**src/rtl/control_pkg.sv**
```systemverilog
// Shared definitions for the sequenced control stage: ALU mode codes,
// opcode class patterns, FSM state encoding and the control bundle.
package control_pkg;

    localparam int unsigned ALU_MODE_W = 3;

    // ALU mode codes driven on alu_mode
    localparam logic [ALU_MODE_W-1:0] ALU_MODE_ADD      = 3'd0;
    localparam logic [ALU_MODE_W-1:0] ALU_MODE_SHIFT    = 3'd1;
    localparam logic [ALU_MODE_W-1:0] ALU_MODE_NOT      = 3'd2;
    localparam logic [ALU_MODE_W-1:0] ALU_MODE_AND      = 3'd3;
    localparam logic [ALU_MODE_W-1:0] ALU_MODE_OR       = 3'd4;
    localparam logic [ALU_MODE_W-1:0] ALU_MODE_XOR      = 3'd5;
    localparam logic [ALU_MODE_W-1:0] ALU_MODE_BYPASS_A = 3'd6;

    // Opcode class patterns: LB/SB match o[4:1], BRANCH matches o[4:3]
    localparam logic [3:0] OPC_CLASS_LB     = 4'b1001;
    localparam logic [3:0] OPC_CLASS_SB     = 4'b1010;
    localparam logic [1:0] OPC_CLASS_BRANCH = 2'b11;

    // Sequencer state encoding
    localparam int unsigned ST_W = 2;
    localparam logic [ST_W-1:0] ST_RUN      = 2'd0;
    localparam logic [ST_W-1:0] ST_MEM_WAIT = 2'd1;
    localparam logic [ST_W-1:0] ST_FLUSH    = 2'd2;

    // Control lines issued downstream for one instruction
    typedef struct packed {
        logic [ALU_MODE_W-1:0] alu_mode;
        logic                  rf_write_en;
        logic                  rf_write_data_sel;
        logic                  rf_write_addr_sel;
        logic                  alu_a_sel;
        logic                  alu_b_sel;
        logic                  mem_write_en;
        logic                  mem_read_en;
        logic                  is_branch;
        logic                  illegal;
    } ctrl_bundle_t;

endpackage

```
**src/rtl/control_decode.sv**
```systemverilog
// Combinational opcode decoder producing one control bundle.
// Ports:
//   opcode - instruction opcode, bits above [4] must be zero to be legal
//   bundle - decoded control lines, forced to a safe pattern when illegal
module control_decode
    import control_pkg::*;
#(
    parameter int unsigned OPC_W = 5
) (
    input  logic [OPC_W-1:0] opcode,
    output ctrl_bundle_t     bundle
);

    logic [4:0] o;
    logic       hi_nz;

    assign o = opcode[4:0];

    // Any set bit above the 5-bit base opcode makes the opcode illegal
    generate
        if (OPC_W > 5) begin : g_ext
            assign hi_nz = |opcode[OPC_W-1:5];
        end else begin : g_base
            assign hi_nz = 1'b0;
        end
    endgenerate

    always_comb begin
        bundle = '0;

        casez (o[4:1])
            4'b000?: bundle.alu_mode = ALU_MODE_ADD;
            4'b001?: bundle.alu_mode = ALU_MODE_SHIFT;
            4'b0100: bundle.alu_mode = ALU_MODE_NOT;
            4'b0101: bundle.alu_mode = ALU_MODE_AND;
            4'b0110: bundle.alu_mode = ALU_MODE_OR;
            4'b0111: bundle.alu_mode = ALU_MODE_XOR;
            4'b10??: bundle.alu_mode = ALU_MODE_BYPASS_A;
            default: bundle.alu_mode = ALU_MODE_ADD;
        endcase

        bundle.rf_write_en       = !o[4] || (o[4:2] == 3'b100);
        bundle.rf_write_data_sel = (o[4:1] == OPC_CLASS_LB);
        bundle.rf_write_addr_sel = (o[4:2] == 3'b100);
        bundle.alu_a_sel         = (o[4:3] == OPC_CLASS_BRANCH) || (o == 5'b10001);
        bundle.alu_b_sel         = (o[4:3] == OPC_CLASS_BRANCH) || ((o[4:3] == 2'b00) && o[1]);
        bundle.mem_write_en      = (o[4:1] == OPC_CLASS_SB);
        bundle.mem_read_en       = (o[4:1] == OPC_CLASS_LB);
        bundle.is_branch         = (o[4:3] == OPC_CLASS_BRANCH);

        // Illegal opcodes still issue, but with every enable and select cleared
        if (hi_nz) begin
            bundle          = '0;
            bundle.alu_mode = ALU_MODE_ADD;
            bundle.illegal  = 1'b1;
        end
    end

endmodule

```
**src/rtl/control_seq.sv**
```systemverilog
// Registered decode stage with valid/ready on both sides, memory wait-state
// sequencing for lb/sb and squashing of upstream instructions after a taken
// branch. Ports:
//   clk, rst_n         - clock and synchronous active-low reset
//   in_valid/in_ready  - upstream opcode handshake (in_ready is combinational)
//   opcode             - instruction opcode
//   branch_taken       - single-cycle pulse: kill in-flight work and flush
//   out_valid/out_ready- downstream bundle handshake
//   alu_mode .. illegal- registered control bundle, enables zero when idle
//   retired_cnt        - count of bundles consumed downstream (wraps)
module control_seq
    import control_pkg::*;
#(
    parameter int unsigned OPC_W     = 5,
    parameter int unsigned MEM_LAT   = 2,
    parameter int unsigned FLUSH_LEN = 2,
    parameter int unsigned CNT_W     = 16
) (
    input  logic                  clk,
    input  logic                  rst_n,
    input  logic                  in_valid,
    output logic                  in_ready,
    input  logic [OPC_W-1:0]      opcode,
    input  logic                  branch_taken,
    output logic                  out_valid,
    input  logic                  out_ready,
    output logic [ALU_MODE_W-1:0] alu_mode,
    output logic                  rf_write_en,
    output logic                  rf_write_data_sel,
    output logic                  rf_write_addr_sel,
    output logic                  alu_a_sel,
    output logic                  alu_b_sel,
    output logic                  mem_write_en,
    output logic                  mem_read_en,
    output logic                  is_branch,
    output logic                  illegal,
    output logic [CNT_W-1:0]      retired_cnt
);

    localparam int unsigned WAIT_W  = (MEM_LAT > 0) ? $clog2(MEM_LAT + 1) : 1;
    localparam int unsigned FLUSH_W = $clog2(FLUSH_LEN + 1);

    logic [ST_W-1:0]    state_q,     state_d;
    logic [WAIT_W-1:0]  wait_q,      wait_d;
    logic [FLUSH_W-1:0] flush_q,     flush_d;
    ctrl_bundle_t       bundle_q,    bundle_d;
    logic               out_valid_q, out_valid_d;
    logic [CNT_W-1:0]   retired_q,   retired_d;

    ctrl_bundle_t       dec_bundle;
    logic               in_ready_c;
    logic               accept_c;
    logic               consume_c;
    logic               mem_op_c;

    control_decode #(
        .OPC_W (OPC_W)
    ) u_decode (
        .opcode (opcode),
        .bundle (dec_bundle)
    );

    // Upstream readiness: held low in reset, stalled during memory wait,
    // always open while flushing so discarded instructions drain
    always_comb begin
        in_ready_c = 1'b0;
        if (rst_n) begin
            case (state_q)
                ST_RUN:   in_ready_c = !out_valid_q || out_ready;
                ST_FLUSH: in_ready_c = 1'b1;
                default:  in_ready_c = 1'b0;
            endcase
        end
    end

    assign accept_c  = in_valid && in_ready_c;
    assign consume_c = out_valid_q && out_ready;
    assign mem_op_c  = dec_bundle.mem_read_en || dec_bundle.mem_write_en;

    // Next-state, bundle and counter logic
    always_comb begin
        state_d     = state_q;
        wait_d      = wait_q;
        flush_d     = flush_q;
        bundle_d    = bundle_q;
        out_valid_d = out_valid_q;
        retired_d   = retired_q;

        // A bundle killed by a taken branch is not counted as retired
        if (consume_c && !branch_taken) begin
            retired_d = retired_q + CNT_W'(1);
        end

        // Clearing the bundle on drain keeps enables low whenever out_valid is low
        if (consume_c) begin
            out_valid_d = 1'b0;
            bundle_d    = '0;
        end

        if (branch_taken) begin
            state_d     = ST_FLUSH;
            flush_d     = FLUSH_W'(FLUSH_LEN);
            wait_d      = '0;
            out_valid_d = 1'b0;
            bundle_d    = '0;
        end else begin
            case (state_q)
                ST_RUN: begin
                    if (accept_c) begin
                        bundle_d    = dec_bundle;
                        out_valid_d = 1'b1;
                        if (mem_op_c && (MEM_LAT > 0)) begin
                            state_d = ST_MEM_WAIT;
                            wait_d  = WAIT_W'(MEM_LAT);
                        end
                    end
                end
                ST_MEM_WAIT: begin
                    wait_d = wait_q - WAIT_W'(1);
                    if (wait_q == WAIT_W'(1)) begin
                        state_d = ST_RUN;
                    end
                end
                ST_FLUSH: begin
                    // Each handshake here is swallowed; leave once the count hits zero
                    if (accept_c) begin
                        flush_d = flush_q - FLUSH_W'(1);
                        if (flush_q == FLUSH_W'(1)) begin
                            state_d = ST_RUN;
                        end
                    end
                end
                default: begin
                    state_d = ST_RUN;
                end
            endcase
        end
    end

    // State and output registers
    always_ff @(posedge clk) begin
        if (!rst_n) begin
            state_q     <= ST_RUN;
            wait_q      <= '0;
            flush_q     <= '0;
            bundle_q    <= '0;
            out_valid_q <= 1'b0;
            retired_q   <= '0;
        end else begin
            state_q     <= state_d;
            wait_q      <= wait_d;
            flush_q     <= flush_d;
            bundle_q    <= bundle_d;
            out_valid_q <= out_valid_d;
            retired_q   <= retired_d;
        end
    end

    assign in_ready          = in_ready_c;
    assign out_valid         = out_valid_q;
    assign alu_mode          = bundle_q.alu_mode;
    assign rf_write_en       = bundle_q.rf_write_en;
    assign rf_write_data_sel = bundle_q.rf_write_data_sel;
    assign rf_write_addr_sel = bundle_q.rf_write_addr_sel;
    assign alu_a_sel         = bundle_q.alu_a_sel;
    assign alu_b_sel         = bundle_q.alu_b_sel;
    assign mem_write_en      = bundle_q.mem_write_en;
    assign mem_read_en       = bundle_q.mem_read_en;
    assign is_branch         = bundle_q.is_branch;
    assign illegal           = bundle_q.illegal;
    assign retired_cnt       = retired_q;

endmodule

```
**config.mk**
```make
export PLATFORM = ihp-sg13g2
export DESIGN_NAME = control_seq
export DESIGN_NICKNAME = d
export VERILOG_FILES = /design/src/rtl/control_pkg.sv /design/src/rtl/control_decode.sv /design/src/rtl/control_seq.sv
export SDC_FILE = /design/constraint.sdc
export NUM_CORES = 1
export LEC_CHECK = 0
export BUFFER_PORTS_ARGS = -buffer_cell sg13g2_buf_2
export CAP_MARGIN = 5
export CORE_MARGIN = 35
export CORE_UTILIZATION = 50
export CTS_CLUSTER_SIZE = 8
export DETAILED_ROUTE_END_ITERATION = 7
export PLACE_DENSITY = 0.88
export SLEW_MARGIN = 40
export SYNTH_ARGS = -nofsm -noshare
export SYNTH_HDL_FRONTEND = slang
export SYNTH_HIERARCHICAL = 1
export SYNTH_SLANG_ARGS = --single-unit
export TNS_END_PERCENT = 1
```
**constraint.sdc**
```tcl
create_clock -name clk -period 0.9 [get_ports clk]
set_input_delay 0.045 -clock clk [delete_from_list [all_inputs] [get_ports clk]]
set_output_delay 0.045 -clock clk [all_outputs]
set_load 0.1 [all_outputs]
```
==> results of run 1 <==
## sequential cells by signal (all words and copies together), names as in the netlist
signal	flops
is_branch	1
alu_mode	3
out_valid	1
retired_cnt	16
illegal	1
wait_q	2
mem_read_en	1
alu_a_sel	1
rf_write_data_sel	1
mem_write_en	1
rf_write_en	1
state_q	2
flush_q	2
alu_b_sel	1
rf_write_addr_sel	1
## worst max-delay path, cell delays in order, from the launching register on
cell and delay (ns):
dfrbpq_2 0.20, nand3b_1 0.09, buf_4 0.10, or3_2 0.23, nor3_2 0.11, mux2_1 0.18
## final timing paths
kind / end / slack [ns] / cells after the start
worst min register to register: alu_b_sel / 0.30 / 2
worst max register to register: retired_cnt[14] / -0.11 / 5
worst min-delay path: mem_write_en / 0.07 / 4
worst max-delay path: retired_cnt[14] / -0.11 / 5
## power by group through the flow
stage / clock network, mW / registers (mW) / logic [mW]
after CTS: 0.811 / 2.13 / 0.207
after global routing: 0.879 / 2.13 / 0.236
final: 0.790 / 2.13 / 0.217
after detailed placement: 0 / 2.15 / 0.203
after floorplan: 0 / 2.18 / 0.0980
after global placement: 0 / 2.15 / 0.198
## stage by stage
stage | cell area (um^2) | setup TNS (ns) | util
4_1_cts | 4510 | -0.874 | 0.731
3_3_place_gp | 4290 | -0.296 | 0.696
5_1_grt | 4540 | -2.12 | 0.736
6_report | 4540 | -0.859 | 0.736
3_5_place_dp | 4290 | -0.875 | 0.696
2_1_floorplan | 3610 | -5.45 | -
## layout make-up
| class | count | area (um^2) | area share |
|---|---|---|---|
| timing repair buffer | 86 | 797 | 0.175 |
| clock buffer | 11 | 145 | 0.0319 |
| multi-input combinational | 146 | 1500 | 0.330 |
| inverter | 14 | 76.2 | 0.0168 |
| clock inverter | 5 | 27.2 | 0.00599 |
| tie | 36 | 261 | 0.0575 |
| sequential | 35 | 1740 | 0.383 |
## what timing repair did
item,CTS,global route
pin swaps,6,10
setup buffers,1,0
setup endpoints to repair,23,30
gates resized for setup,9,8
## routing by layer
layer | global-route usage | vias up
Metal1 | - | 936
Metal2 | 0.117 | 723
Metal3 | 0.0576 | 37
Metal4 | 0 | 0
Metal5 | 0 | -
## kinds of logic after synthesis
logic type      Yosys count
other cells               2
buf+inv                  23
compound gates           34
mux                       5
flops                    35
xor+xnor                 10
simple gates             97
## placed cells by master, fill, tap and decap left out, drive strengths merged, types with 2 or more instances in the layout
master  count
buf        97
tiehi      35
dfrbpq     35
o21ai      25
nor2       21
inv        19
nand2      19
nand3      17
xnor2       9
nand3b      8
nand2b      8
a21oi       8
nor3        8
and2        5
mux2        5
nor4        4
nand4       2
or2         2
or3         2
## cell usage after synthesis (all sizes together)
cell and n:
nand2 19, xor2 1, nand4 2, nand3 17, tielo 1, or3 2
nor2b 1, inv 14, o21ai 25, nor2 21, nor4 4, a21oi 8
and2 5, a21o 1, tiehi 1, nand3b 8, dfrbpq 35, nand2b 8
nor3 8, xnor2 9, or2 2, mux2 5, buf 9
==> results.md, run 1 <==
- Worst Tran Pin Value: 0.234 ns
- Hold Buf Count CTS: 0
- Initial DRT Pass Iterations: 4
- P_int: 2.61 mW
- Num CTS Buffers: 9
- Setup violations, final: 11
- IO buf count: 39
- Critical Path End Type: register
- Layout Nets: 338
- Startpoint Class: register
- Hold Path Class: input pin to register
- Worst vdd ir: 10.8 mV
- DP HPWL: 5770 um
- Uppermost layer routed: Metal4
- Vias in the first global route: 1706
- Max-fanout violation count: 0
- Critical path type: register to register
- DR WL Metal4: 168 um
- Share of total power in combinational logic: 0.069
- Total congestion overflow: 0
- WL final: 7170 um
- Detail Route Antenna Nets: 0
- Net Sw Frac: 0.169
- Clock Power Share: 0.252
- 1st-iter DRT viols: 98
- Die area: 23000 um^2
- Simple-Gate Fraction of Synth Area: 0.273
- Sequential area share after synthesis: 0.514
- Fraction of layout cells with a size suffix above 1: 0.270
- P&R area growth vs syn: 36.2%
- Die width: 152 um
- CP required: 1.01 ns
- Site Rows: 20
- Synth warn: 4
- # fillers: 287
- DRC: 0
- Setup crit start: out_valid
- Post-synthesis mux area share: 0.0272
- Metal3 routed WL: 2630 um
- Static leakage: 128 nW
- Failing checks: negative setup slack
- Skew-Pair Late Insertion Delay: 0.23 ns
- Max frequency: 0.987 GHz
- Syn Inst Count: 206
- Post-synthesis xor/xnor area fraction: 0.0435
- RSZ-0062 raised after global routing: true
- Initial Utilization: 0.541
- Largest family of logic cells by synthesized area: simple AND/OR/NAND/NOR gates
- Tot Pwr: 3.14 mW
- Net switching power: 0.531 mW
- Routability congestion estimate: 0.491
- Final std cells w/o fill: 333
- Max cap viols: 0
- Seq cells post-synth: 35
- Slew headroom: 0.907
- Compound-cell area share of the yosys netlist: 0.0936
- Clock tree buffer depth: 2
- Gr usage total: 0.0420
- Post-DR vias/cell: 5.09
- Period utilization: 1.13
- H-tree levels: 3
- Worst-path fanout max: 5
- Leading area contributor after synthesis: dfrbpq_1
- Syn_area_per_cell: 16.2 um^2
- First-pass GRT wire length: 10800 um
- Period minus WS final: 1.01 ns
- Core area: 6170 um^2
- Vias post-DR: 1696
- DP Worst Slack: -0.113 ns
- Final worst slack: -0.113 ns
- Hold Startpoint: opcode[1]
- Final hold slack: 0.0747 ns
- Synth cell types: 27
- Worst r2r src: out_valid
- CTS tree: built
- Routed wire per std cell: 21.5 um
- Taps Inserted: 0
- Die span in y: 152 um
- Clock transition at path regs: 0.05 ns
- Arr. time, crit path: 1.13 ns
- Sequential Power Share: 0.679
- PwrDens: 690 nW/um^2
- Dpl cells: 316
- Clock sink total: 35
- Final Hold Viols: 0
- I/O Pins: 40
- Wire length on Metal2: 4360 um
- Final Skew: 0.00856 ns
- Leading post-synthesis cells by cell area: dfrbpq_1 (51%), o21ai_1 (6.8%), nand3_1 (4.6%), nor2_1 (4.6%), nand2_1 (4.1%)
- Top cell type's share of synthesized area: 0.514
- Largest net degree at the start of global routing: 9
- Root Buffer: buf_4
- Synthesized area: 3330 um^2
- Outcome: complete, but fails checks
- Antenna violations before repair: 0
- Max Slew Vio Count: 0
- N_diodes: 0
Power figures use the tool's default switching activity.
==> run 2, diff against run 1 <==
CORE_UTILIZATION = 55   (was 50)
PLACE_DENSITY = 0.91   (was 0.88)
clock period = 1.03 ns   (was 0.9 ns; I/O delays follow)
==> run 2 against run 1 <==
  * The run still ends with negative setup slack unresolved
  * First-iteration DRC count decreased by 27%
  * Sequential share of layout area increased by 1.8 points
  * Clock-buffer cell count unchanged
  * Die area decreased by 5.0%
  * Worst setup slack improved by 0.047 ns
  * Worst hold slack got worse by 0.034 ns
  * Fmax decreased by 7.6%
  * Via count decreased by 6.5%
  * Highest routed layer unchanged
  * Combinational power decreased by 24%
  * Routed wire length decreased by 4.3%
  * Cell count decreased by 4.2%
==> results.md, run 2 (synthesis gave the netlist of run 1 again) <==
- Outcome: complete, but fails checks
- Final Hold Viols: 0
- Static leakage: 99.8 nW
- Core area: 5580 um^2
- Highest-delay cell along the critical path: dfrbpq_2
- Max reg flops: 16
- DP Worst Slack: 0.00625 ns
- H-tree levels: 3
- Vias post-DR: 1586
- Routability congestion estimate: 0.475
- Total congestion overflow: 0
- Critical path type: register to register
- Commonest non-fill, non-tap cell in the layout: buf_2
- Max Slew Vio Count: 0
- Arr. time, crit path: 1.20 ns
- Period utilization: 1.06
- Worst path top cell family by delay: simple AND/OR/NAND/NOR gates
- Startpoint Class: register
- Die span in y: 148 um
- CP required: 1.13 ns
- Most frequent cells in the layout: buf_2 (43), tiehi (35), buf_1 (29)
- Period minus WS final: 1.10 ns
- Layout Nets: 324
- CTS tree: built
- Max stage delay on crit path: 0.19 ns
- Clock tree buffer depth: 2
- N_diodes: 0
- P&R area growth vs syn: 30.1%
- RSZ-0062 raised after global routing: true
- Final Skew: 0.00690 ns
- Critical Path End Type: register
- Clock sink total: 35
- Site Rows: 19
- Worst-path fanout max: 3
- Setup violations, final: 2
- Taps Inserted: 0
- 1st-iter DRT viols: 72
- Max-fanout violation count: 0
- Root Buffer: buf_4
- Max cap viols: 0
- Routed wire per std cell: 21.5 um
- # fillers: 257
- Vias in the first global route: 1600
- Hold Path Class: input pin to register
- Skew-Pair Late Insertion Delay: 0.22 ns
- Final worst slack: -0.0664 ns
- Worst vdd ir: 6.95 mV
- Num CTS Buffers: 9
- Failing checks: negative setup slack
- WL final: 6860 um
- Max frequency: 0.912 GHz
- Crit path buffers/inverters: 1
- DP HPWL: 5500 um
- PwrDens: 625 nW/um^2
- DRC: 0
- Initial DRT Pass Iterations: 4
- Die area: 21900 um^2
- I/O Pins: 40
- Post-DR vias/cell: 4.97
- Detail Route Antenna Nets: 0
- Setup Total Neg Slack: -0.104 ns
- Initial Utilization: 0.597
- Antenna violations before repair: 0
- Clock transition at path regs: 0.04 ns
- Worst Tran Pin Value: 0.229 ns
- Slew headroom: 0.909
- First-pass GRT wire length: 10100 um
- Largest net degree at the start of global routing: 9
- Die width: 148 um
- Fraction of layout cells with a size suffix above 1: 0.238
- Crit-path cells: nand4_1 -> buf_1 -> nor4_2 -> nand2_1 -> mux2_1
- Gr usage total: 0.0420
- IO buf count: 39
[run 2: final cells by class]
cell class / count / area (um^2) / area share
sequential: 35 / 1740 / 0.401
multi-input combinational: 146 / 1480 / 0.340
timing repair buffer: 72 / 615 / 0.142
tie: 36 / 261 / 0.0602
clock buffer: 11 / 145 / 0.0334
inverter: 14 / 76.2 / 0.0176
clock inverter: 5 / 27.2 / 0.00627
[run 2: routing by layer]
layer   part of all wire  up-vias  routed length [um]  track usage
Metal5                 0        -                   0            0
Metal4             0.026        0                 181            0
Metal3              0.39       25                2700       0.0610
Metal2              0.58      659                3980        0.112
Metal1                 -      902                   -            -
[run 2: timing repair]
action | 4_1_cts | 5_1_grt
setup endpoints to repair | 4 | 16
setup buffers | 0 | 2
endpoints found under the hold margin | 0 | 0
hold buffers | 0 | 0
pin swaps | 2 | 1
resized for setup | 1 | 5
[run 2: report_power, final]
group          switching (mW)  internal, mW
registers             0.00647          1.85
logic                   0.117        0.0492
clock network           0.329         0.356
[run 2: worst paths after layout]
check                  from              end  slack [ns]  cells past startpoint
min            branch_taken       flush_q[1]        0.04                      3
max reg2reg  retired_cnt[3]  retired_cnt[10]       -0.07                      5
min reg2reg     alu_mode[0]      alu_mode[0]        0.30                      2
max          retired_cnt[3]  retired_cnt[10]       -0.07                      5
[run 2: stage by stage]
stage,utilization,hold WS [ns],power [mW],cells,instance area (um^2)
2_1_floorplan,-,0.168,1.99,240,3610
4_1_cts,0.770,0.0375,2.72,317,4300
3_5_place_dp,0.737,0.276,2.04,301,4120
5_1_grt,0.777,0.0331,2.79,319,4340
6_report,0.777,0.0406,2.71,319,4340
3_3_place_gp,0.737,0.263,2.04,301,4120
[run 2: worst min-delay path, stage by stage]
cell,delay (ns)
buf_2,0.07
inv_1,0.05
a21oi_1,0.06
==> run 3, diff against run 2 <==
BUFFER_PORTS_ARGS = -buffer_cell sg13g2_buf_4   (was -buffer_cell sg13g2_buf_2)
CORE_MARGIN = unset   (was 35)
==> run 3 against run 2 <==
  * The run still ends with negative setup slack unresolved
  * Power up 0.64%
  * First-iteration DRC count grew 2.8%
  * Sequential share of layout area decreased by 2.0 points
  * Fmax fell by 1.1%
  * Worst setup slack lost 0.012 ns
  * Via count increased by 7.1%
  * Worst hold slack improved by 0.0017 ns
  * Routed wire length decreased by 7.9%
  * Sequential power about the same
  * Non-clock buffer count unchanged
  * Critical endpoint is now retired_cnt[9]
==> results.md, run 3 (synthesis gave the netlist of run 1 again) <==
- CTS tree: built
- DR WL Metal4: 139 um
- Max reg flops: 16
- WL final: 6320 um
- Total congestion overflow: 0
- Slew headroom: 0.919
- Initial DRT Pass Iterations: 5
- Wire length on Metal2: 3720 um
- Final worst slack: -0.0780 ns
- DRC: 0
- Clock tree buffer depth: 2
- Most frequent cells in the layout: buf_4 (48), tiehi (35), buf_1 (28)
- Clock Power Share: 0.254
- Max frequency: 0.902 GHz
- Commonest non-fill, non-tap cell in the layout: buf_4
- Initial Utilization: 0.571
- Max stage delay on crit path: 0.20 ns
- Max Slew Vio Count: 0
- Tot Pwr: 2.73 mW
- I/O Pins: 40
- N_diodes: 0
- Arr. time, crit path: 1.22 ns
- Net switching power: 0.459 mW
- Num CTS Buffers: 9
- Dpl cells: 298
- Sequential Power Share: 0.682
- Setup Total Neg Slack: -0.178 ns
- Site Rows: 20
- Routability congestion estimate: 0.485
- RSZ-0062 raised after global routing: true
- P&R area growth vs syn: 37.2%
- Core area: 5840 um^2
- Most used cell, CP: buf_1
- Period minus WS final: 1.11 ns
- H-tree levels: 3
- Highest-delay cell along the critical path: dfrbpq_2
- Die area: 12700 um^2
- Final hold slack: 0.0424 ns
- Antenna violations before repair: 0
- Final Hold Viols: 0
- Worst path top cell family by delay: simple AND/OR/NAND/NOR gates
- Period utilization: 1.08
- Worst Tran Pin Value: 0.202 ns
- Worst-path fanout max: 3
- Fraction of layout cells with a size suffix above 1: 0.251
- Crit-path cells: nand4_1 -> buf_2 -> nor4_2 -> buf_1 -> buf_1 -> xnor2_1 -> nor2_1
- Max-fanout violation count: 0
- Die span in y: 113 um
- Metal3 routed WL: 2460 um
- IO buf count: 39
- CP required: 1.15 ns
- Routed wire per std cell: 19.8 um
- Final Skew: 0.00808 ns
- Final std cells w/o fill: 319
- Gr usage total: 0.0723
- PwrDens: 597 nW/um^2
- Failing checks: negative setup slack
- Post-DR vias/cell: 5.32
- Clock sink total: 35
- Vias post-DR: 1698
- Static leakage: 108 nW
- Detail Route Antenna Nets: 0
- Net Sw Frac: 0.168
- Startpoint Class: register
- Largest net degree at the start of global routing: 9
- Hold Path Class: input pin to register
- Layout Nets: 324
- Vias in the first global route: 1644
- Skew-Pair Late Insertion Delay: 0.23 ns
- 1st-iter DRT viols: 74
- Die width: 113 um
- Taps Inserted: 0
- Root Buffer: buf_4
- First-pass GRT wire length: 9950 um
- # fillers: 257
- Crit path buffers/inverters: 3
- Worst vdd ir: 6.67 mV
- P_int: 2.27 mW
- Critical path type: register to register
- Setup violations, final: 5
- Outcome: complete, but fails checks
- DP HPWL: 4900 um
- Share of total power in combinational logic: 0.064
- Max cap viols: 0
- Clock transition at path regs: 0.05 ns
- Critical Path End Type: register
[run 3: final cells by class]
| cell class | instances | area, um^2 | area share |
|---|---|---|---|
| sequential | 35 | 1740 | 0.380 |
| multi-input combinational | 146 | 1490 | 0.326 |
| timing repair buffer | 72 | 833 | 0.182 |
| tie | 36 | 261 | 0.0571 |
| clock buffer | 11 | 145 | 0.0317 |
| inverter | 14 | 76.2 | 0.0167 |
| clock inverter | 5 | 27.2 | 0.00595 |
[run 3: path summary, 6_finish.rpt]
| path | from | end | slack [ns] | cells after the start |
|---|---|---|---|---|
| setup / recovery | retired_cnt[8] | retired_cnt[9] | -0.08 | 7 |
| hold / removal | branch_taken | flush_q[1] | 0.04 | 3 |
| setup reg to reg | retired_cnt[8] | retired_cnt[9] | -0.08 | 7 |
| hold reg to reg | alu_mode[1] | alu_mode[1] | 0.30 | 2 |
[run 3: worst reg2reg max path, stage delays in order (launching register included)]
cell	delay [ns]
dfrbpq_2	0.20
nand4_1	0.15
buf_2	0.12
nor4_2	0.20
buf_1	0.13
buf_1	0.08
xnor2_1	0.09
nor2_1	0.04
[run 3: repair_timing]
item,CTS,global route
pin swaps,2,6
resized for setup,0,10
setup endpoints to repair,7,21
endpoints found under the hold margin,0,0
setup buffers,1,4
hold buffers,0,0
[run 3: per-stage QoR]
stage / worst slack [ns] / area, um^2 / utilization
detailed placement: -0.0317 / 4310 / 0.737
finish: -0.0780 / 4570 / 0.783
global route: -0.117 / 4570 / 0.783
CTS: -0.0189 / 4490 / 0.769
global placement: 0.0327 / 4310 / 0.737
floorplan: -0.166 / 3610 / -
[run 3: per-layer routing]
metal,part of all wire,up-vias,GRT usage
Metal1,-,904,-
Metal2,0.59,758,0.202
Metal3,0.39,36,0.0999
Metal4,0.022,0,0
Metal5,0,-,0
[run 3: power groups by stage]
stage / clock network, mW / logic (mW) / registers (mW)
after floorplan: 0 / 0.0856 / 1.90
after detailed placement: 0 / 0.168 / 1.88
after CTS: 0.707 / 0.169 / 1.86
final: 0.693 / 0.176 / 1.86
after global placement: 0 / 0.165 / 1.88
after global routing: 0.771 / 0.193 / 1.86
